`src/rtl/riscv_ctrl_pkg.sv`:
```
// ---------------------------------------------------------------------------
// riscv_ctrl_pkg
// Shared definitions for the multi-cycle RV32I control unit:
//   - state_t     : FSM state encoding (0..10, FETCH first)
//   - OP_*        : opcodes the control unit recognises
//   - select enums: ResultSrc, ALUSrcA, ALUSrcB, ALUControl, ImmSrc, ALUOp
//   - ctrl_t      : per-state Moore control word held in the FSM register
//   - helpers     : per-state control decode, immediate-format decode,
//                   opcode legality check
// ---------------------------------------------------------------------------
package riscv_ctrl_pkg;

   typedef enum logic [3:0] {
      S_FETCH    = 4'd0,
      S_DECODE   = 4'd1,
      S_MEMADR   = 4'd2,
      S_MEMREAD  = 4'd3,
      S_MEMWB    = 4'd4,
      S_MEMWRITE = 4'd5,
      S_EXECUTER = 4'd6,
      S_EXECUTEI = 4'd7,
      S_ALUWB    = 4'd8,
      S_JAL      = 4'd9,
      S_BEQ      = 4'd10
   } state_t;

   localparam logic [6:0] OP_LW  = 7'b0000011;
   localparam logic [6:0] OP_SW  = 7'b0100011;
   localparam logic [6:0] OP_R   = 7'b0110011;
   localparam logic [6:0] OP_I   = 7'b0010011;
   localparam logic [6:0] OP_JAL = 7'b1101111;
   localparam logic [6:0] OP_BEQ = 7'b1100011;

   typedef enum logic [1:0] {
      RES_ALUOUT    = 2'b00,
      RES_DATA      = 2'b01,
      RES_ALURESULT = 2'b10
   } result_src_t;

   typedef enum logic [1:0] {
      SRCA_PC    = 2'b00,
      SRCA_OLDPC = 2'b01,
      SRCA_REGA  = 2'b10
   } alu_src_a_t;

   typedef enum logic [1:0] {
      SRCB_REGB = 2'b00,
      SRCB_IMM  = 2'b01,
      SRCB_FOUR = 2'b10
   } alu_src_b_t;

   typedef enum logic [2:0] {
      ALU_ADD = 3'b000,
      ALU_SUB = 3'b001,
      ALU_AND = 3'b010,
      ALU_OR  = 3'b011,
      ALU_SLT = 3'b101
   } alu_ctrl_t;

   typedef enum logic [1:0] {
      IMM_I = 2'b00,
      IMM_S = 2'b01,
      IMM_B = 2'b10,
      IMM_J = 2'b11
   } imm_src_t;

   typedef enum logic [1:0] {
      ALUOP_ADD   = 2'b00,
      ALUOP_SUB   = 2'b01,
      ALUOP_FUNCT = 2'b10
   } alu_op_t;

   // The *OnReady / *OnZero flags mark strobes that are qualified by a live
   // input in that state; the plain flags are unconditional for the state.
   typedef struct packed {
      logic        pcWrite;
      logic        pcWriteOnReady;
      logic        pcWriteOnZero;
      logic        irWriteOnReady;
      logic        adrSrc;
      logic        memWrite;
      logic        regWrite;
      logic        immFromOp;
      result_src_t resultSrc;
      alu_src_a_t  aluSrcA;
      alu_src_b_t  aluSrcB;
      alu_op_t     aluOp;
   } ctrl_t;

   // Moore control word for a state; anything not set stays 0.
   function automatic ctrl_t stateControls(input state_t s);
      ctrl_t c;
      c = '0;
      case (s)
         S_FETCH: begin
            c.pcWriteOnReady = 1'b1;
            c.irWriteOnReady = 1'b1;
            c.aluSrcB        = SRCB_FOUR;
            c.resultSrc      = RES_ALURESULT;
         end
         S_DECODE: begin
            c.aluSrcA   = SRCA_OLDPC;
            c.aluSrcB   = SRCB_IMM;
            c.immFromOp = 1'b1;
         end
         S_MEMADR: begin
            c.aluSrcA   = SRCA_REGA;
            c.aluSrcB   = SRCB_IMM;
            c.immFromOp = 1'b1;
         end
         S_MEMREAD:  c.adrSrc = 1'b1;
         S_MEMWB: begin
            c.resultSrc = RES_DATA;
            c.regWrite  = 1'b1;
         end
         S_MEMWRITE: begin
            c.adrSrc   = 1'b1;
            c.memWrite = 1'b1;
         end
         S_EXECUTER: begin
            c.aluSrcA = SRCA_REGA;
            c.aluOp   = ALUOP_FUNCT;
         end
         S_EXECUTEI: begin
            c.aluSrcA = SRCA_REGA;
            c.aluSrcB = SRCB_IMM;
            c.aluOp   = ALUOP_FUNCT;
         end
         S_ALUWB:    c.regWrite = 1'b1;
         S_JAL: begin
            c.aluSrcA = SRCA_OLDPC;
            c.aluSrcB = SRCB_FOUR;
            c.pcWrite = 1'b1;
         end
         S_BEQ: begin
            c.aluSrcA       = SRCA_REGA;
            c.aluOp         = ALUOP_SUB;
            c.pcWriteOnZero = 1'b1;
         end
         default: c = '0;
      endcase
      return c;
   endfunction

   // Immediate format implied by the opcode; unknown opcodes fall to I.
   function automatic imm_src_t immFromOpcode(input logic [6:0] op);
      imm_src_t imm;
      case (op)
         OP_SW:   imm = IMM_S;
         OP_BEQ:  imm = IMM_B;
         OP_JAL:  imm = IMM_J;
         default: imm = IMM_I;
      endcase
      return imm;
   endfunction

   function automatic logic isLegalOpcode(input logic [6:0] op);
      return (op == OP_LW) || (op == OP_SW) || (op == OP_R) ||
             (op == OP_I) || (op == OP_JAL) || (op == OP_BEQ);
   endfunction

endpackage

```
`src/rtl/multicycle_control_fsm_if.sv`:
```
// ---------------------------------------------------------------------------
// multicycle_control_fsm_if
// Control <-> datapath bundle for the multi-cycle core.
//   i_*  : IR fields, ALU zero flag and memory-ready handshake (datapath side)
//   o_*  : every datapath mux select and write strobe (control side)
// Modports: master = control unit, slave = datapath.
// ---------------------------------------------------------------------------
interface multicycle_control_fsm_if;

   logic [6:0] i_Opcode;
   logic [2:0] i_Funct3;
   logic       i_Funct7b5;
   logic       i_Zero;
   logic       i_MemReady;

   logic       o_PCWrite;
   logic       o_AdrSrc;
   logic       o_MemWrite;
   logic       o_IRWrite;
   logic       o_RegWrite;
   logic [1:0] o_ResultSrc;
   logic [1:0] o_ALUSrcA;
   logic [1:0] o_ALUSrcB;
   logic [2:0] o_ALUControl;
   logic [1:0] o_ImmSrc;

   modport master (
      input  i_Opcode, i_Funct3, i_Funct7b5, i_Zero, i_MemReady,
      output o_PCWrite, o_AdrSrc, o_MemWrite, o_IRWrite, o_RegWrite,
             o_ResultSrc, o_ALUSrcA, o_ALUSrcB, o_ALUControl, o_ImmSrc
   );

   modport slave (
      output i_Opcode, i_Funct3, i_Funct7b5, i_Zero, i_MemReady,
      input  o_PCWrite, o_AdrSrc, o_MemWrite, o_IRWrite, o_RegWrite,
             o_ResultSrc, o_ALUSrcA, o_ALUSrcB, o_ALUControl, o_ImmSrc
   );

endinterface

```
`src/rtl/alu_decoder.sv`:
```
// ---------------------------------------------------------------------------
// alu_decoder
// Combinational ALU operation select.
//   i_OpBit5     : opcode bit 5 (1 = R-type, 0 = I-type arithmetic)
//   i_Funct3     : IR[14:12]
//   i_Funct7b5   : IR[30]
//   i_ALUOp      : 00 add, 01 sub, 10 decode from funct fields
//   o_ALUControl : ALU operation
// ---------------------------------------------------------------------------
module alu_decoder
   import riscv_ctrl_pkg::*;
(
   input  logic       i_OpBit5,
   input  logic [2:0] i_Funct3,
   input  logic       i_Funct7b5,
   input  alu_op_t    i_ALUOp,
   output alu_ctrl_t  o_ALUControl
);

   // Subtract on funct3=000 only for R-type: for addi, IR[30] is an
   // immediate bit and must not turn the add into a subtract.
   always_comb begin
      o_ALUControl = ALU_ADD;
      case (i_ALUOp)
         ALUOP_SUB:   o_ALUControl = ALU_SUB;
         ALUOP_FUNCT: begin
            case (i_Funct3)
               3'b000:  o_ALUControl = (i_OpBit5 & i_Funct7b5) ? ALU_SUB : ALU_ADD;
               3'b010:  o_ALUControl = ALU_SLT;
               3'b110:  o_ALUControl = ALU_OR;
               3'b111:  o_ALUControl = ALU_AND;
               default: o_ALUControl = ALU_ADD;
            endcase
         end
         default:     o_ALUControl = ALU_ADD;
      endcase
   end

endmodule

```
`src/rtl/multicycle_control_fsm.sv`:
```
// ---------------------------------------------------------------------------
// multicycle_control_fsm
// Control unit for the multi-cycle RV32I core.
//   i_Clk     : system clock, rising edge
//   i_Reset   : asynchronous, active-low reset
//   bus       : control/datapath bundle (master side)
//   o_Illegal : one-cycle pulse when DECODE sees an unsupported opcode
//   o_State   : current state encoding, for debug
//   o_Retired : retired-instruction count, wraps at 2^CNT_W
// ---------------------------------------------------------------------------
module multicycle_control_fsm
   import riscv_ctrl_pkg::*;
#(
   parameter int unsigned CNT_W = 32
)
(
   input  logic                        i_Clk,
   input  logic                        i_Reset,
   multicycle_control_fsm_if.master    bus,
   output logic                        o_Illegal,
   output logic [3:0]                  o_State,
   output logic [CNT_W-1:0]            o_Retired
);

   state_t           r_State;
   state_t           w_NextState;
   ctrl_t            r_Ctrl;
   logic [CNT_W-1:0] r_Retired;
   logic             w_Legal;
   logic             w_Retire;
   alu_ctrl_t        w_ALUControl;

   assign w_Legal = isLegalOpcode(bus.i_Opcode);

   // Next-state selection. FETCH, MEMREAD and MEMWRITE stall on the memory
   // handshake; DECODE dispatches on opcode and sends unknown opcodes
   // straight back to FETCH.
   always_comb begin
      w_NextState = r_State;
      case (r_State)
         S_FETCH:    if (bus.i_MemReady) w_NextState = S_DECODE;
         S_DECODE: begin
            case (bus.i_Opcode)
               OP_LW, OP_SW: w_NextState = S_MEMADR;
               OP_R:         w_NextState = S_EXECUTER;
               OP_I:         w_NextState = S_EXECUTEI;
               OP_JAL:       w_NextState = S_JAL;
               OP_BEQ:       w_NextState = S_BEQ;
               default:      w_NextState = S_FETCH;
            endcase
         end
         S_MEMADR:   w_NextState = (bus.i_Opcode == OP_LW) ? S_MEMREAD : S_MEMWRITE;
         S_MEMREAD:  if (bus.i_MemReady) w_NextState = S_MEMWB;
         S_MEMWB:    w_NextState = S_FETCH;
         S_MEMWRITE: if (bus.i_MemReady) w_NextState = S_FETCH;
         S_EXECUTER, S_EXECUTEI, S_JAL: w_NextState = S_ALUWB;
         S_ALUWB, S_BEQ:                w_NextState = S_FETCH;
         default:    w_NextState = S_FETCH;
      endcase
   end

   // An instruction retires on the step back into FETCH from one of its
   // completing states; the DECODE -> FETCH illegal path is excluded.
   assign w_Retire = (w_NextState == S_FETCH) &&
                     (r_State inside {S_MEMWB, S_MEMWRITE, S_ALUWB, S_BEQ});

   // State register with the Moore control word registered alongside it,
   // decoded from the state being entered so it lines up with r_State.
   // Reset abandons any instruction in flight and clears the counter.
   always_ff @(posedge i_Clk or negedge i_Reset) begin
      if (!i_Reset) begin
         r_State   <= S_FETCH;
         r_Ctrl    <= stateControls(S_FETCH);
         r_Retired <= '0;
      end else begin
         r_State <= w_NextState;
         r_Ctrl  <= stateControls(w_NextState);
         if (w_Retire) begin
            r_Retired <= r_Retired + 1'b1;
         end
      end
   end

   alu_decoder u_aluDecoder (
      .i_OpBit5     (bus.i_Opcode[5]),
      .i_Funct3     (bus.i_Funct3),
      .i_Funct7b5   (bus.i_Funct7b5),
      .i_ALUOp      (r_Ctrl.aluOp),
      .o_ALUControl (w_ALUControl)
   );

   // Strobes are qualified by i_Reset so nothing fires while reset is held,
   // even though FETCH's PCWrite/IRWrite follow i_MemReady combinationally.
   assign bus.o_PCWrite    = i_Reset & (r_Ctrl.pcWrite |
                                        (r_Ctrl.pcWriteOnReady & bus.i_MemReady) |
                                        (r_Ctrl.pcWriteOnZero  & bus.i_Zero));
   assign bus.o_IRWrite    = i_Reset & r_Ctrl.irWriteOnReady & bus.i_MemReady;
   assign bus.o_MemWrite   = i_Reset & r_Ctrl.memWrite;
   assign bus.o_RegWrite   = i_Reset & r_Ctrl.regWrite;
   assign bus.o_AdrSrc     = r_Ctrl.adrSrc;
   assign bus.o_ResultSrc  = r_Ctrl.resultSrc;
   assign bus.o_ALUSrcA    = r_Ctrl.aluSrcA;
   assign bus.o_ALUSrcB    = r_Ctrl.aluSrcB;
   assign bus.o_ALUControl = w_ALUControl;
   assign bus.o_ImmSrc     = r_Ctrl.immFromOp ? immFromOpcode(bus.i_Opcode) : IMM_I;

   assign o_Illegal = i_Reset & (r_State == S_DECODE) & ~w_Legal;
   assign o_State   = r_State;
   assign o_Retired = r_Retired;

endmodule

```
`src/flat_wrapper.sv`:
```
// flat-port wrapper written by rule: the top's interface ports become plain ports
module multicycle_control_fsm_flat import riscv_ctrl_pkg::*;
#(
   parameter int unsigned CNT_W = 32
)
  (i_Clk, i_Reset, o_Illegal, o_State, o_Retired, bus_i_Opcode, bus_i_Funct3, bus_i_Funct7b5, bus_i_Zero, bus_i_MemReady, bus_o_PCWrite, bus_o_AdrSrc, bus_o_MemWrite, bus_o_IRWrite, bus_o_RegWrite, bus_o_ResultSrc, bus_o_ALUSrcA, bus_o_ALUSrcB, bus_o_ALUControl, bus_o_ImmSrc);
  multicycle_control_fsm_if bus_i ();
  input  logic i_Clk;
  input  logic i_Reset;
  output logic o_Illegal;
  output logic [3:0] o_State;
  output logic [CNT_W-1:0] o_Retired;
  input wire logic [$bits(bus_i.i_Opcode)-1:0] bus_i_Opcode;
  input wire logic [$bits(bus_i.i_Funct3)-1:0] bus_i_Funct3;
  input wire logic [$bits(bus_i.i_Funct7b5)-1:0] bus_i_Funct7b5;
  input wire logic [$bits(bus_i.i_Zero)-1:0] bus_i_Zero;
  input wire logic [$bits(bus_i.i_MemReady)-1:0] bus_i_MemReady;
  output wire logic [$bits(bus_i.o_PCWrite)-1:0] bus_o_PCWrite;
  output wire logic [$bits(bus_i.o_AdrSrc)-1:0] bus_o_AdrSrc;
  output wire logic [$bits(bus_i.o_MemWrite)-1:0] bus_o_MemWrite;
  output wire logic [$bits(bus_i.o_IRWrite)-1:0] bus_o_IRWrite;
  output wire logic [$bits(bus_i.o_RegWrite)-1:0] bus_o_RegWrite;
  output wire logic [$bits(bus_i.o_ResultSrc)-1:0] bus_o_ResultSrc;
  output wire logic [$bits(bus_i.o_ALUSrcA)-1:0] bus_o_ALUSrcA;
  output wire logic [$bits(bus_i.o_ALUSrcB)-1:0] bus_o_ALUSrcB;
  output wire logic [$bits(bus_i.o_ALUControl)-1:0] bus_o_ALUControl;
  output wire logic [$bits(bus_i.o_ImmSrc)-1:0] bus_o_ImmSrc;
  assign bus_i.i_Opcode = bus_i_Opcode;
  assign bus_i.i_Funct3 = bus_i_Funct3;
  assign bus_i.i_Funct7b5 = bus_i_Funct7b5;
  assign bus_i.i_Zero = bus_i_Zero;
  assign bus_i.i_MemReady = bus_i_MemReady;
  assign bus_o_PCWrite = bus_i.o_PCWrite;
  assign bus_o_AdrSrc = bus_i.o_AdrSrc;
  assign bus_o_MemWrite = bus_i.o_MemWrite;
  assign bus_o_IRWrite = bus_i.o_IRWrite;
  assign bus_o_RegWrite = bus_i.o_RegWrite;
  assign bus_o_ResultSrc = bus_i.o_ResultSrc;
  assign bus_o_ALUSrcA = bus_i.o_ALUSrcA;
  assign bus_o_ALUSrcB = bus_i.o_ALUSrcB;
  assign bus_o_ALUControl = bus_i.o_ALUControl;
  assign bus_o_ImmSrc = bus_i.o_ImmSrc;
  multicycle_control_fsm #(.CNT_W(CNT_W)) u_core (.i_Clk(i_Clk), .i_Reset(i_Reset), .bus(bus_i), .o_Illegal(o_Illegal), .o_State(o_State), .o_Retired(o_Retired));
endmodule
```
`config.mk`:
```
export PLATFORM = ihp-sg13g2
export DESIGN_NAME = multicycle_control_fsm_flat
export DESIGN_NICKNAME = d
export VERILOG_FILES = /design/src/rtl/riscv_ctrl_pkg.sv /design/src/rtl/multicycle_control_fsm_if.sv /design/src/rtl/alu_decoder.sv /design/src/rtl/multicycle_control_fsm.sv /design/src/flat_wrapper.sv
export SDC_FILE = /design/constraint.sdc
export NUM_CORES = 1
export LEC_CHECK = 0
export BUFFER_PORTS_ARGS = -buffer_cell sg13g2_buf_2
export CORE_ASPECT_RATIO = 0.5
export CORE_MARGIN = 25
export CORE_UTILIZATION = 50
export DETAILED_ROUTE_END_ITERATION = 7
export GPL_ROUTABILITY_DRIVEN = 0
export PLACE_DENSITY = 0.77
export REMOVE_ABC_BUFFERS = 1
export SLEW_MARGIN = 25
export SYNTH_ARGS = -nofsm -noshare
export SYNTH_HDL_FRONTEND = slang
export SYNTH_HIERARCHICAL = 1
export SYNTH_SLANG_ARGS = --single-unit
```
`constraint.sdc`:
```
create_clock -name i_Clk -period 2 [get_ports i_Clk]
set_input_delay 0.3 -clock i_Clk [delete_from_list [all_inputs] [get_ports i_Clk]]
set_output_delay 0.3 -clock i_Clk [all_outputs]
set_load 0.01 [all_outputs]
```
## Word level (Yosys, flattened, before mapping)

Index checks and enable logic that the tools add are counted.

| storage, ports and cells | value |
|---|---|
| bits of input ports | 15 |
| register bits | 51 |
| output and inout port bits | 53 |
| logic and storage cells | 100 |

| cells by class | value |
|---|---|
| mux-type cells | 22 |
| bitwise logic cells | 13 |
| eq/ne operators | 31 |
| reduce and logical (&&, ||, !) cells | 20 |
| add/subtract/negate cells | 1 |

Operators by type and width:

| operator | number |
|---|---|
| 32-bit by 1-bit adder with 32-bit output (second input constant) | 1 |
| 4-bit by 3-bit equality test with 1-bit output (second input constant) | 8 |
| 4-bit equality test (second input constant) | 6 |
| 4-bit case mux with 6 select lines | 1 |
| 4-bit case mux with 5 select lines | 1 |
| 4-bit by 2-bit equality test with 1-bit output (second input constant) | 4 |
| 2-bit case mux with 2 select lines | 4 |
| 7-bit by 6-bit equality test with 1-bit output (second input constant) | 2 |
| 7-bit equality test (second input constant) | 2 |
| 2-bit OR reduction | 7 |
| 4-bit two-way mux | 3 |
| 3-bit case mux with 4 select lines | 1 |
| 1-bit AND | 10 |
| 4-bit by 1-bit equality test with 1-bit output (second input constant) | 2 |
| 4-bit zero test | 2 |
| 1-bit two-way mux | 8 |
| 7-bit by 2-bit equality test with 1-bit output (second input constant) | 1 |
| 7-bit by 5-bit equality test with 1-bit output (second input constant) | 1 |
| 3-bit equality test (second input constant) | 2 |
| 2-bit case mux with 3 select lines | 1 |
| 3-bit case mux with 2 select lines | 1 |
| 3-bit OR reduction | 2 |
| 1-bit logical OR | 5 |
| 4-bit nonzero test | 1 |
| 10 further kinds | 11 |

## Longest topological paths before layout

Gate-level depths: netlist (run 1).

| logic depth | value |
|---|---|
| word-level depth | 8 |
| mapped depth | 8 |
| depth with buffers taken out | 6 |

## Hierarchy

The synthesis (run 1) kept the hierarchy.

Modules (own cells, without submodules):

| module | sequential area each (sq um) | area an instance (sq um) | times used | cells each |
|---|---|---|---|---|
| multicycle_control_fsm | 2400.5 | 4160.3 | 1 | 220 |
| alu_decoder | 0.0 | 87.1 | 1 | 9 |

## Worst setup path after synthesis (run 1)

No wires, ideal clock.

| timing path | value |
|---|---|
| path kind | flip-flop to flip-flop |
| start | reg u_core.r_State[2] (netlist: u_core/o_State[2]) |
| end | reg u_core.r_Retired[14] (netlist: u_core/o_Retired[14]) |
| setup time | 0.123 ns |
| path buffers | 1 |
| required time | 1.877 ns |
| stages on the path, launching flop included | 7 |
| clock period less this slack | 1.305 ns |
| setup slack | 0.695 ns |
| arrival time | 1.182 ns |
| cell sequence | dfrbpq_1 -> nor2b_1 -> a22oi_1 -> buf_2 -> nor4_2 -> nand4_1 -> xnor2_1 |

| on the way | value |
|---|---|
| cells in the longest elaborated chain, start to end | 5 |
| elaborated cells between the ends (all ways) | 19 |
| classes of those cells | 10 x eq/ne; 4 x mux; 5 x reduce/logical |

Ends and longest elaborated chain:

| what | RTL line | text |
|---|---|---|
| start: declaration | multicycle_control_fsm.sv:25 | `state_t r_State;` |
| start signal: assignment | multicycle_control_fsm.sv:76 | `r_State <= w_NextState;` |
| 4-bit by 3-bit equality test with 1-bit output or 4-bit equality test (tied branches) | multicycle_control_fsm.sv:40 | `case (r_State)` |
| 3-bit OR reduction | multicycle_control_fsm.sv:40 |  |
| 4-bit case mux with 6 select lines | multicycle_control_fsm.sv:40 |  |
| 4-bit zero test | multicycle_control_fsm.sv:64 | `assign w_Retire = (w_NextState == S_FETCH) &&` |
| 1-bit logical AND (*) | multicycle_control_fsm.sv:64 |  |
| end signal: assignment | multicycle_control_fsm.sv:79 | `r_Retired <= r_Retired + 1'b1;` |
| end: declaration | multicycle_control_fsm.sv:28 | `logic [CNT_W-1:0] r_Retired;` |

Every way passes the cells marked *; elsewhere a longest branch is shown, timed or not.
A chain may end at the register's enable or synchronous reset.

## Worst setup path in the final report (run 1)

| timing path | value |
|---|---|
| start | reg u_core.r_State[2] (netlist: u_core/o_State[2]) |
| end | reg u_core.r_Retired[27] (netlist: u_core/o_Retired[27]) |

Same word-level chain as after synthesis.

==> results.md, run 1 <==
- Worst Path Required: around 2.1 ns
- Number of nets in the layout: roughly 330
- I/O pins: 68
- Area grow syn2layout: 18.71%
- Full die area: between 20,000 and 25,000 sq um
- CP Launch Type: flop
- Crit path max fanout: 8
- Largest net degree at the start of global routing: 9
- Hold path depth: 2
- Sequential share of the synthesized area: a little under three fifths
- DRT Metal2 WL: 4880 um
- Most common cell after layout, fill and taps aside: buf_2
- # Taps: 0
- Tcrit/Tclk final: 80.40%
- Synth warnings: 5
- WP data arrival: around 1.7 ns
- Internal power: around 1.6 mW
- Residual DRC count: 0
- Rel. slew slack: 84.92%
- Post-detail-place hpwl: 6577 um
- Fill cell count: 373
- Setup Buffers After CTS: 0
- Root buffer cell: buf_4
- Sequential Area: between 2000 and 2500 sq um
- RSZ-0062 raised after global routing: no
- Grt total ovfl: 0
- IR drop worst, VDD: ~3.2 mV
- Static leakage: around 210 nW
- Final setup violation count: 0
- Routed Antenna Nets: 0
- Hold WC Path Type: in2reg
- Pre-CTS setup slack: roughly 0.4 ns
- WS Path Type: reg2reg
- Vias in the first global route: ~1,900
- First-pass GRT wire length: about 13,000 um
- Comb power frac: 7.5%
- Multi-input gate area: approximately 1700 sq um
- Metal4 WL: about 170 um
- Antenna cells: 0
- Routed wl Metal3: 3125 um
- Worst-Margin Slew: 0.3781 ns
- Status: finished clean
- Max Freq: around 620 MHz
- Synth unique cells: 28
- Clock net sink count: 49
- Clock slew at reported path FFs: around 0.05 ns
- Switching share of total power: 16.34%
- Port-buffer cells: 67
- Mapped Cells: between 200 and 250
- PostCTS Resize Cnt: 0
- Period minus WS final: about 1.6 ns
- CTS Buf Count: 9
- Share of layout cells above drive strength 1: between 20% and 30%
- CTS tree: done
- Rows: 16
- Synthesized flop and latch total: 49
- DRT Pass-1 Iters: 6
- Core area: 7838 sq um
- Max-slew violations: 0
- Die Y: around 120 um
- Routed wire length: 8179 um
- Clock Skew: approximately 0.0032 ns
- Deepest clock path buffer count: 2
- Setup TNS: 0 ns
- Cell area after synthesis: between 4000 and 5000 sq um
- PD cells: around 380 nW/um^2
- Sequential power share: just over 70%
- Maximum Capacitance Violations: 0
- Final Hold Fails: 0
- H-tree level count: 3
- 1st-iter DRT viols: 180
- Via density: 5.841
- Cts hold-fix bufs: 0
- Clock Power Share: roughly 20%
- R2R depth: 7
- Initial antenna violation count: 0
- Max-fanout violation count: 0
- DR WL/cell: between 20 and 30 um
- Sw Pwr: 317.2 uW
- Worst-Skew Late Latency: roughly 0.23 ns
- Most frequent cells in the layout: buf_2, dfrbpq_1, xnor2_1
- Via count: 1,840
- Die width: about 180 um
- Slack of the critical path: just under 0.4 ns
- Crit. End Element: flop
- Initial core utilization: 54.19%
- GRT Overall Usage: 5.411%
- Syn avg cell area: about 19 sq um
==> power by group through the flow <==
stage	registers (mW)	clock network, mW	logic (mW)
2_1_floorplan	1.43	0	0.0563
3_3_place_gp	1.42	0	0.146
3_5_place_dp	1.43	0	0.148
4_1_cts	1.41	0.397	0.149
5_1_grt	1.41	0.434	0.163
6_report	1.41	0.388	0.146
==> critical path, stage by stage (launching register included) <==
cell and delay, ns:
dfrbpq_1 0.19, buf_1 0.14, nor2b_1 0.18, a22oi_1 0.27
nor3_2 0.22, buf_1 0.20, nand4_1 0.17, xnor2_1 0.12
==> cells by family after synthesis <==
kind of cell	share of synthesized area, %
compound gates	4.738
xor+xnor	11.28
simple gates	24.14
buf+inv	3.332
flops	56.52
==> routing by layer <==
layer / global-route usage, % / up-vias / part of all wire (%)
Metal4: 0 / 0 / 2.1
Metal2: 15.45 / 826 / 60
Metal5: 0 / - / 0
Metal1: - / 986 / -
Metal3: 7.410 / 28 / 38
==> worst paths after layout <==
| path | start | end | slack [ns] |
|---|---|---|---|
| worst max-delay path | u_core/o_State[2]$_DFF_PN0_ | u_core/o_Retired[27]$_DFFE_PN0P_ | 0.39 |
| worst min-delay path | bus_i_Opcode[6] | u_core/bus.o_ALUSrcA[1]$_DFF_PN0_ | 0.25 |
| worst max register to register | u_core/o_State[2]$_DFF_PN0_ | u_core/o_Retired[27]$_DFFE_PN0P_ | 0.39 |
| worst min register to register | u_core/o_Retired[31]$_DFFE_PN0P_ | u_core/o_Retired[31]$_DFFE_PN0P_ | 0.28 |
| max in group asynchronous | i_Reset | u_core/o_Retired[13]$_DFFE_PN0P_ | 1.02 |
| min in group asynchronous | i_Reset | u_core/o_State[3]$_DFF_PN0_ | 0.28 |
==> per-stage QoR <==
step / cells / total power [mW] / util (%) / hold WS (ns) / area [sq um]
floorplan: 219 / 1.486 / - / 0.2855 / 4171
global placement: 299 / 1.569 / 62.18 / 0.2732 / 4873
detailed placement: 299 / 1.574 / 62.18 / 0.2752 / 4873
CTS: 315 / 1.953 / 64.33 / 0.2430 / 5042
global route: 315 / 2.006 / 64.33 / 0.2339 / 5042
finish: 315 / 1.941 / 64.33 / 0.2531 / 5042
==> synth_stat cells <==
cell,number,area [sq um]
dfrbpq_1,49,2400
nand2_1,17,123.4
nor3_1,4,36.29
o21ai_1,5,45.36
xor2_1,6,87.09
nand3_1,14,127.0
nor4_1,2,21.77
a22oi_1,4,43.39
and3_1,2,25.40
a21o_1,2,25.40
xnor2_1,27,391.9
nand3b_1,4,50.80
and4_1,7,101.6
nor2_1,11,79.83
inv_1,12,65.32
buf_1,8,58.06
nor2b_1,7,63.50
a21oi_1,8,72.58
nand2b_1,7,63.50
nor4_2,1,21.77
a221oi_1,1,14.52
or4_1,3,43.55
or2_1,3,27.22
nand4_1,12,130.6
buf_2,2,18.14
nor3_2,1,16.33
and2_1,9,81.65
and2_2,1,10.89
==> final cells by class <==
class / count / share of cell area, %
flip-flops and latches: 49 / 47.61
multi-input cells: 158 / 33.83
repair buffers: 80 / 13.93
clock buffers: 9 / 2.591
inverters: 12 / 1.295
clock inverters: 7 / 0.7557
==> flip-flops by register name, indices dropped and copies added (netlist names) <==
| register | count |
|---|---|
| u_core/bus.o_ALUSrcA | 2 |
| u_core/o_State | 4 |
| u_core/bus.o_AdrSrc | 1 |
| u_core/o_Retired | 32 |
| u_core/bus.o_ResultSrc | 1 |
| u_core/bus.o_ALUSrcB | 2 |
| u_core/r_Ctrl | 7 |
Note: power is estimated with default switching activity, not from simulation.
==> run 2: changes to the inputs <==
Settings changed: ABC_AREA set to 1.
Clock period 2 ns to 1.51 ns, I/O delays scaled along.
==> run 2 against run 1 <==
Compared with the run above:
- the flow now finishes with violations (negative setup slack)
- largest cell class unchanged
- maximum frequency decreased by 7.4%
- die area up 0.16%
- combinational power is 99% higher
- sequential cell count did not move
==> results.md, run 2 <==
- CP Launch Type: flop (unchanged)
- Routed wl Metal3: 3849 um (was 3125 um)
- Port-buffer cells: 67 (unchanged)
- Ys flop type: dfrbpq_1 (unchanged)
- RSZ-0062 raised after global routing: yes (was no)
- First-pass GRT wire length: 14,540 um (was 12,760 um)
- CP max-delay cell: dfrbpq_2 (was a22oi_1)
- Cts hold-fix bufs: 0 (unchanged)
- Initial antenna violation count: 0 (unchanged)
- DRT Metal2 WL: 5370 um (was 4880 um)
- Utilization after layout: 74.05% (was 64.33%)
- Max Used Layer: Metal4 (unchanged)
- Synthesized flop and latch total: 49 (unchanged)
- Hold WC Path Type: in2async (was in2reg)
- Top-count cell post-synth: dfrbpq_1 (unchanged)
- Syn avg cell area: 16.57 sq um (was 18.55 sq um)
- CTS Buf Count: 9 (unchanged)
- Most common cell after layout, fill and taps aside: buf_1 (was buf_2)
- Worst-Skew Late Latency: 0.23 ns (about the same)
- Top post-synthesis cells by area: dfrbpq_1, nand2_1, nor2_1, inv_1, nand3_1 (was dfrbpq_1, xnor2_1, nand4_1, nand3_1, nand2_1)
- I/O pins: 68 (unchanged)
- Mapped Cells: 257 (was 229)
- CTS tree: done (unchanged)
- Number of nets in the layout: 434 (was 325)
- Static leakage: 163.1 nW (was 205.3 nW)
- Die Y: 115.3 um (was 115.2 um)
- Crit path buf inv count: 2 (unchanged)
- H-tree level count: 3 (unchanged)
- Post-detail-place hpwl: 7322 um (was 6577 um)
- Sequential share of the synthesized area: 56.37% (was 56.52%)
- Hold_ws: 0.2200 ns (was 0.2531 ns)
- Clock slew at reported path FFs: 0.05 ns (about the same)
- Synth warnings: 5 (unchanged)
- DRT Pass-1 Iters: 4 (was 6)
- Reg2Reg Capture Point: u_core/o_Retired[28]$_DFFE_PN0P_ (was u_core/o_Retired[27]$_DFFE_PN0P_)
- PD cells: 458.5 nW/um^2 (was 385.0 nW/um^2)
- Status: finished with violations (was finished clean)
- Most frequent cells in the layout: buf_1, buf_2, dfrbpq_1 (was buf_2, dfrbpq_1, xnor2_1)
- Max-slew violations: 0 (unchanged)
- Deepest clock path buffer count: 2 (unchanged)
- Delay-heaviest family, CP: simple AND/OR/NAND/NOR gates (unchanged)
- Slack of the critical path: -0.2261 ns (was 0.3919 ns)
- Cell area after synthesis: 4258 sq um (was 4248 sq um)
- Worst-Margin Slew: 0.2332 ns (was 0.3781 ns)
- DR WL/cell: 22.00 um (was 25.97 um)
- GRT Overall Usage: 6.072% (was 5.411%)
- Share of layout cells above drive strength 1: 32.08% (was 25.08%)
- Worst R2R Setup Slack: -0.23 ns (was 0.39 ns)
- Slowest stage delay, CP: 0.23 ns (was 0.27 ns)
- Fill cell count: 372 (was 373)
- Critical R2R Launch: u_core/o_State[1]$_DFF_PN0_ (was u_core/o_State[2]$_DFF_PN0_)
- Area grow syn2layout: 36.30% (was 18.71%)
- Maximum Capacitance Violations: 0 (unchanged)
- Root buffer cell: buf_4 (unchanged)
- Routed wire length: 9328 um (was 8179 um)
- Die width: 180.5 um (was 180.3 um)
- Initial core utilization: 54.33% (was 54.19%)
- Grt total ovfl: 0 (unchanged)
- Rel. slew slack: 90.70% (was 84.92%)
- Synth cell count leaders: dfrbpq_1, inv_1, nand2_1 (was dfrbpq_1, xnor2_1, nand2_1)
- Core area: 7838 sq um (unchanged)
- Pwr Total: 2.661 mW (was 1.941 mW)
- Vias in the first global route: 2,284 (was 1,921)
- WS Path Type: reg2reg (unchanged)
- R2R depth: 14 (was 7)
- Antenna cells: 0 (unchanged)
- Sequential Area: 2408 sq um (was 2400 sq um)
- Max FFs per register: 32 (unchanged)
- Multi-input gate area: 1666 sq um (was 1706 sq um)
- Yosys top cell area share: 56.37% (was 56.52%)
- Residual DRC count: 0 (unchanged)
- Largest net degree at the start of global routing: 9 (unchanged)
- Final Hold Fails: 0 (unchanged)
- Critical Path Stages: 14 (was 7)
- Crit-path cells: nor2_2 > nand3_1 > nor2_2 > buf_1 > nor2_1 > nand2_2 > nor2_2 > nand3_1 > nor3_2 > nand4_1 > nor3_2 > buf_8 > nand3_1 > a21oi_1 (was buf_1 > nor2b_1 > a22oi_1 > nor3_2 > buf_1 > nand4_1 > xnor2_1)
- Clock net sink count: 49 (unchanged)
- 1st-iter DRT viols: 122 (was 180)
- Clock Skew: 0.004433 ns (was 0.003209 ns)
- Area leader, netlist: dfrbpq_1 (unchanged)
- Crit path max fanout: 7 (was 8)
- Via density: 5.090 (was 5.841)
- Max-fanout violation count: 0 (unchanged)
- Via count: 2,158 (was 1,840)
- Violated checks: negative setup slack
- # Taps: 0 (unchanged)
- Max Freq: 576.0 MHz (was 621.9 MHz)
- Full die area: 20,800 sq um (was 20,770 sq um)
- Final setup violation count: 18 (was 0)
- Tcrit/Tclk final: 115.0% (was 80.40%)
- Period minus WS final: 1.736 ns (was 1.608 ns)
- WP data arrival: 1.84 ns (was 1.72 ns)
- Synth unique cells: 26 (was 28)
- Pre-CTS setup slack: -0.3482 ns (was 0.3997 ns)
- Metal4 WL: 108 um (was 173 um)
- Routed Antenna Nets: 0 (unchanged)
- Crit. End Element: flop (unchanged)
- Rows: 16 (unchanged)
- IR drop worst, VDD: 10.08 mV (was 3.179 mV)
- Worst Path Required: 1.62 ns (was 2.11 ns)
run 2: cell types whose count changed after synthesis, moves of 6 or more:
cell	before	now
nand4_1	12	4
nand2_1	17	30
and4_1	7	0
and2_1	9	2
nand2_2	0	7
nor2_1	11	27
nand3_1	14	20
a21oi_1	8	15
xnor2_1	27	12
inv_1	12	34
run 2: worst max-delay path by stage:
stage / to / from / slack, ns
after floorplan: u_core/o_Retired[26]$_DFFE_PN0P_ / u_core/o_State[2]$_DFF_PN0_ / -0.29
after global placement: u_core/o_Retired[28]$_DFFE_PN0P_ / bus_i_Opcode[2] / -0.21
after detailed placement: u_core/o_Retired[28]$_DFFE_PN0P_ / bus_i_Opcode[2] / -0.35
after CTS: u_core/o_Retired[28]$_DFFE_PN0P_ / u_core/o_State[2]$_DFF_PN0_ / -0.23
after global routing: u_core/o_Retired[28]$_DFFE_PN0P_ / u_core/o_State[0]$_DFF_PN0_ / -0.39
final: u_core/o_Retired[28]$_DFFE_PN0P_ / u_core/o_State[1]$_DFF_PN0_ / -0.23
run 2: cell families after synthesis:
group | synth area share [%]
DFF | 56.37
xor gates and xnor gates | 6.817
and+or+nand+nor | 26.37
buffers and inverters | 6.306
AOI/OAI and AO/OA | 4.131
run 2: repair_timing:
| action | in CTS | in global routing |
|---|---|---|
| resized for setup | 27 | 16 |
| setup buffers | 26 | 12 |
| endpoints found under the setup margin | 25 | 35 |
| pin swaps | 9 | 17 |
run 2: area by class of cell:
cell class | instances | share of cell area [%]
clock inverters | 7 | 0.6565
multi-input cells | 164 | 28.70
flip-flops and latches | 49 | 41.48
inverters | 37 | 3.814
clock buffers | 9 | 2.251
repair buffers | 158 | 23.10
run 2: metrics by stage:
step                      area [sq um]  instances  setup TNS [ns]
after floorplan                   4200        250          -2.351
after global placement            5336        386          -2.211
after detailed placement          5336        386          -5.029
after CTS                         5775        426          -2.336
after global routing              5804        424          -5.703
final                             5804        424          -2.465
run 2: worst reg2reg max path, stage delays in order (launching register included):
cell and delay [ns]:
dfrbpq_2 0.23, nor2_2 0.07, nand3_1 0.07, nor2_2 0.06, buf_1 0.07, nor2_1 0.07, nand2_2 0.07, nor2_2 0.07
nand3_1 0.16, nor3_2 0.14, nand4_1 0.18, nor3_2 0.13, buf_8 0.12, nand3_1 0.09, a21oi_1 0.10
run 2: where the power goes:
group | total [mW] | internal, mW | switching (mW)
logic | 0.290 | 0.133 | 0.156
clock network | 0.525 | 0.234 | 0.291
registers | 1.85 | 1.82 | 0.0231
total | 2.66 | 2.19 | 0.470
run 2: metal layers:
| metal | global-route usage, % | up-vias |
|---|---|---|
| Metal1 | - | 1178 |
| Metal3 | 9.324 | 28 |
| Metal4 | 0 | 0 |
| Metal5 | 0 | - |
| Metal2 | 15.68 | 952 |
==> run 3: changes to the inputs <==
==> constraint.sdc (replaced) <==
create_clock -name i_Clk -period 1.51 [get_ports i_Clk]
set_input_delay 0.151 -clock i_Clk [delete_from_list [all_inputs] [get_ports i_Clk]]
set_output_delay 0.151 -clock i_Clk [all_outputs]
set_load 0.01 [all_outputs]
==> run 3 against run 2 <==
Compared with the run above:
- the run still ends with negative setup slack unresolved
- combinational power is 19% higher
- sequential share of layout area is 1.1 points lower
- cell count is 2.8% higher
- clock-buffer cell count stayed put
- power is 2.5% higher
- clock power is 1% higher
- hold slack worse by 0.060 ns
- final area is 2.8% higher
- via count is 8.5% higher
- critical path depth is 1 lower
- critical endpoint is now u_core/o_Retired[27]$_DFFE_PN0P_
- highest routed layer unchanged
==> results.md, run 3 (synthesis gave the netlist of run 2 again) <==
- Grt total ovfl: 0 (unchanged)
- CTS Buf Count: 9 (unchanged)
- Largest net degree at the start of global routing: 9 (unchanged)
- H-tree level count: 3 (unchanged)
- Most frequent cells in the layout: buf_1, buf_2, dfrbpq_1 (unchanged)
- Vias in the first global route: 2,249 (was 2,284)
- Most common cell after layout, fill and taps aside: buf_1 (unchanged)
- Port-buffer cells: 67 (unchanged)
- Antenna cells: 0 (unchanged)
- RSZ-0062 raised after global routing: yes (unchanged)
- Number of nets in the layout: 446 (was 434)
- # Taps: 0 (unchanged)
- First-pass GRT wire length: 14,490 um (was 14,540 um)
- Max Used Layer: Metal4 (unchanged)
- Initial core utilization: 54.33% (unchanged)
- PD cells: 457.5 nW/um^2 (was 458.5 nW/um^2)
- WP data arrival: 1.91 ns (was 1.84 ns)
- DRT Metal2 WL: 5621 um (was 5370 um)
- Maximum Capacitance Violations: 0 (unchanged)
- DR WL/cell: 23.02 um (was 22.00 um)
- WS Path Type: reg2reg (unchanged)
- Status: finished with violations (unchanged)
- Static leakage: 157.8 nW (was 163.1 nW)
- Routed wire length: 10,040 um (was 9328 um)
- IR drop worst, VDD: 7.958 mV (was 10.08 mV)
- Area grow syn2layout: 40.05% (was 36.30%)
- Max-fanout violation count: 0 (unchanged)
- Pre-CTS setup slack: -0.2123 ns (was -0.3482 ns)
- Metal4 WL: 321 um (was 108 um)
- Clock Skew: 0.006565 ns (was 0.004433 ns)
- Clock net sink count: 49 (unchanged)
- Core area: 7838 sq um (unchanged)
- Clock slew at reported path FFs: 0.05 ns (about the same)
- Rows: 16 (unchanged)
- Rel. slew slack: 90.56% (was 90.70%)
- Clock Power Share: 19.5% (was 19.7%)
- Final setup violation count: 26 (was 18)
- Max FFs per register: 32 (unchanged)
- Hold WC Path Type: in2reg (was in2async)
- Layout Cells excl Fill: 436 (was 424)
- 1st-iter DRT viols: 136 (was 122)
- Switching share of total power: 18.61% (was 17.68%)
- Routed Antenna Nets: 0 (unchanged)
- Internal power: 2.220 mW (was 2.191 mW)
- Sw Pwr: 507.9 uW (was 470.4 uW)
- CP Launch Type: flop (unchanged)
- Crit. End Element: flop (unchanged)
- Worst-Skew Late Latency: 0.23 ns (about the same)
- Final Hold Fails: 0 (unchanged)
- Via density: 5.372 (was 5.090)
- Max-slew violations: 0 (unchanged)
- Tcrit/Tclk final: 119.0% (was 115.0%)
- Die width: 180.5 um (unchanged)
- Max Freq: 556.6 MHz (was 576.0 MHz)
- Violated checks: negative setup slack (unchanged)
- Slack of the critical path: -0.2865 ns (was -0.2261 ns)
- I/O pins: 68 (unchanged)
- Die Y: 115.3 um (unchanged)
- Initial antenna violation count: 0 (unchanged)
- DRT Pass-1 Iters: 4 (unchanged)
- GRT Overall Usage: 6.017% (was 6.072%)
- DP Area: 5349 sq um (was 5336 sq um)
- Hold_ws: 0.1601 ns (was 0.2200 ns)
- Post-detail-place hpwl: 7304 um (was 7322 um)
- Via count: 2,342 (was 2,158)
- Worst-Margin Slew: 0.2367 ns (was 0.2332 ns)
- Full die area: 20,800 sq um (unchanged)
- Deepest clock path buffer count: 2 (unchanged)
- Period minus WS final: 1.797 ns (was 1.736 ns)
- Comb power frac: 12.7% (was 10.9%)
- Worst Path Required: 1.63 ns (was 1.62 ns)
- Cts hold-fix bufs: 0 (unchanged)
- CTS tree: done (unchanged)
- Sequential power share: 67.9% (was 69.4%)
- Cell Count Post-Placement: 390 (was 386)
- Residual DRC count: 0 (unchanged)
- Final instance area: 5964 sq um (was 5804 sq um)
- Routed wl Metal3: 4095 um (was 3849 um)
- Crit path max fanout: 5 (was 7)
- Share of layout cells above drive strength 1: 31.65% (was 32.08%)
- Utilization after layout: 76.09% (was 74.05%)
- Root buffer cell: buf_4 (unchanged)
==> run 3: path summary, 6_finish.rpt <==
kind / from / to / slack, ns / cells past startpoint
min in group asynchronous: i_Reset / u_core/bus.o_ALUSrcA[1]$_DFF_PN0_ / 0.33 / 2
setup / recovery: u_core/o_State[2]$_DFF_PN0_ / u_core/o_Retired[27]$_DFFE_PN0P_ / -0.29 / 13
hold reg to reg: u_core/o_Retired[31]$_DFFE_PN0P_ / u_core/o_Retired[31]$_DFFE_PN0P_ / 0.28 / 1
hold / removal: bus_i_MemReady / u_core/o_State[1]$_DFF_PN0_ / 0.16 / 3
setup reg to reg: u_core/o_State[2]$_DFF_PN0_ / u_core/o_Retired[27]$_DFFE_PN0P_ / -0.29 / 13
max in group asynchronous: i_Reset / u_core/o_Retired[22]$_DFFE_PN0P_ / 0.87 / 3
==> run 3: per-layer routing <==
metal,GRT usage (%),vias up
Metal3,9.161,58
Metal5,0,-
Metal4,0,0
Metal2,15.63,1071
Metal1,-,1213
==> run 3: final cells by class <==
| type | instances | area [sq um] |
|---|---|---|
| inverters | 37 | 234.1 |
| clock inverters | 7 | 38.10 |
| fillers | 346 | 1874 |
| flip-flops and latches | 49 | 2408 |
| multi-input cells | 164 | 1660 |
| clock buffers | 9 | 130.6 |
| repair buffers | 170 | 1493 |
==> run 3: worst max-delay path, stage by stage, from the launching register on <==
cell and delay [ns]:
dfrbpq_2 0.21, nor2_2 0.07, nand3_1 0.09, nand2_2 0.07, nor2_2 0.06, nand3_1 0.15, nor2b_2 0.09, nand3_1 0.15
nor3_2 0.15, nand4_1 0.22, nor3_2 0.13, buf_2 0.13, nand2_2 0.07, xnor2_1 0.10
==> run 3: stage by stage <==
| step | power (mW) | TNS [ns] |
|---|---|---|
| floorplan | 1.972 | -2.351 |
| global placement | 2.128 | -0.7265 |
| detailed placement | 2.140 | -1.887 |
| CTS | 2.677 | -0.6949 |
| global route | 2.828 | -6.565 |
| finish | 2.729 | -4.087 |
==> run 3: power by group through the flow <==
stage	sequential, mW	combinational, mW	clock, mW
final	1.85	0.345	0.532
after global routing	1.85	0.384	0.591
after global placement	1.87	0.263	0
after detailed placement	1.87	0.273	0
after CTS	1.85	0.290	0.539
after floorplan	1.88	0.0904	0
==> run 3: repair_timing <==
action                     4_1_cts  5_1_grt
gates resized for setup         16       30
pin swaps                        3       16
setup endpoints to repair       24       28
setup buffers                   20       37
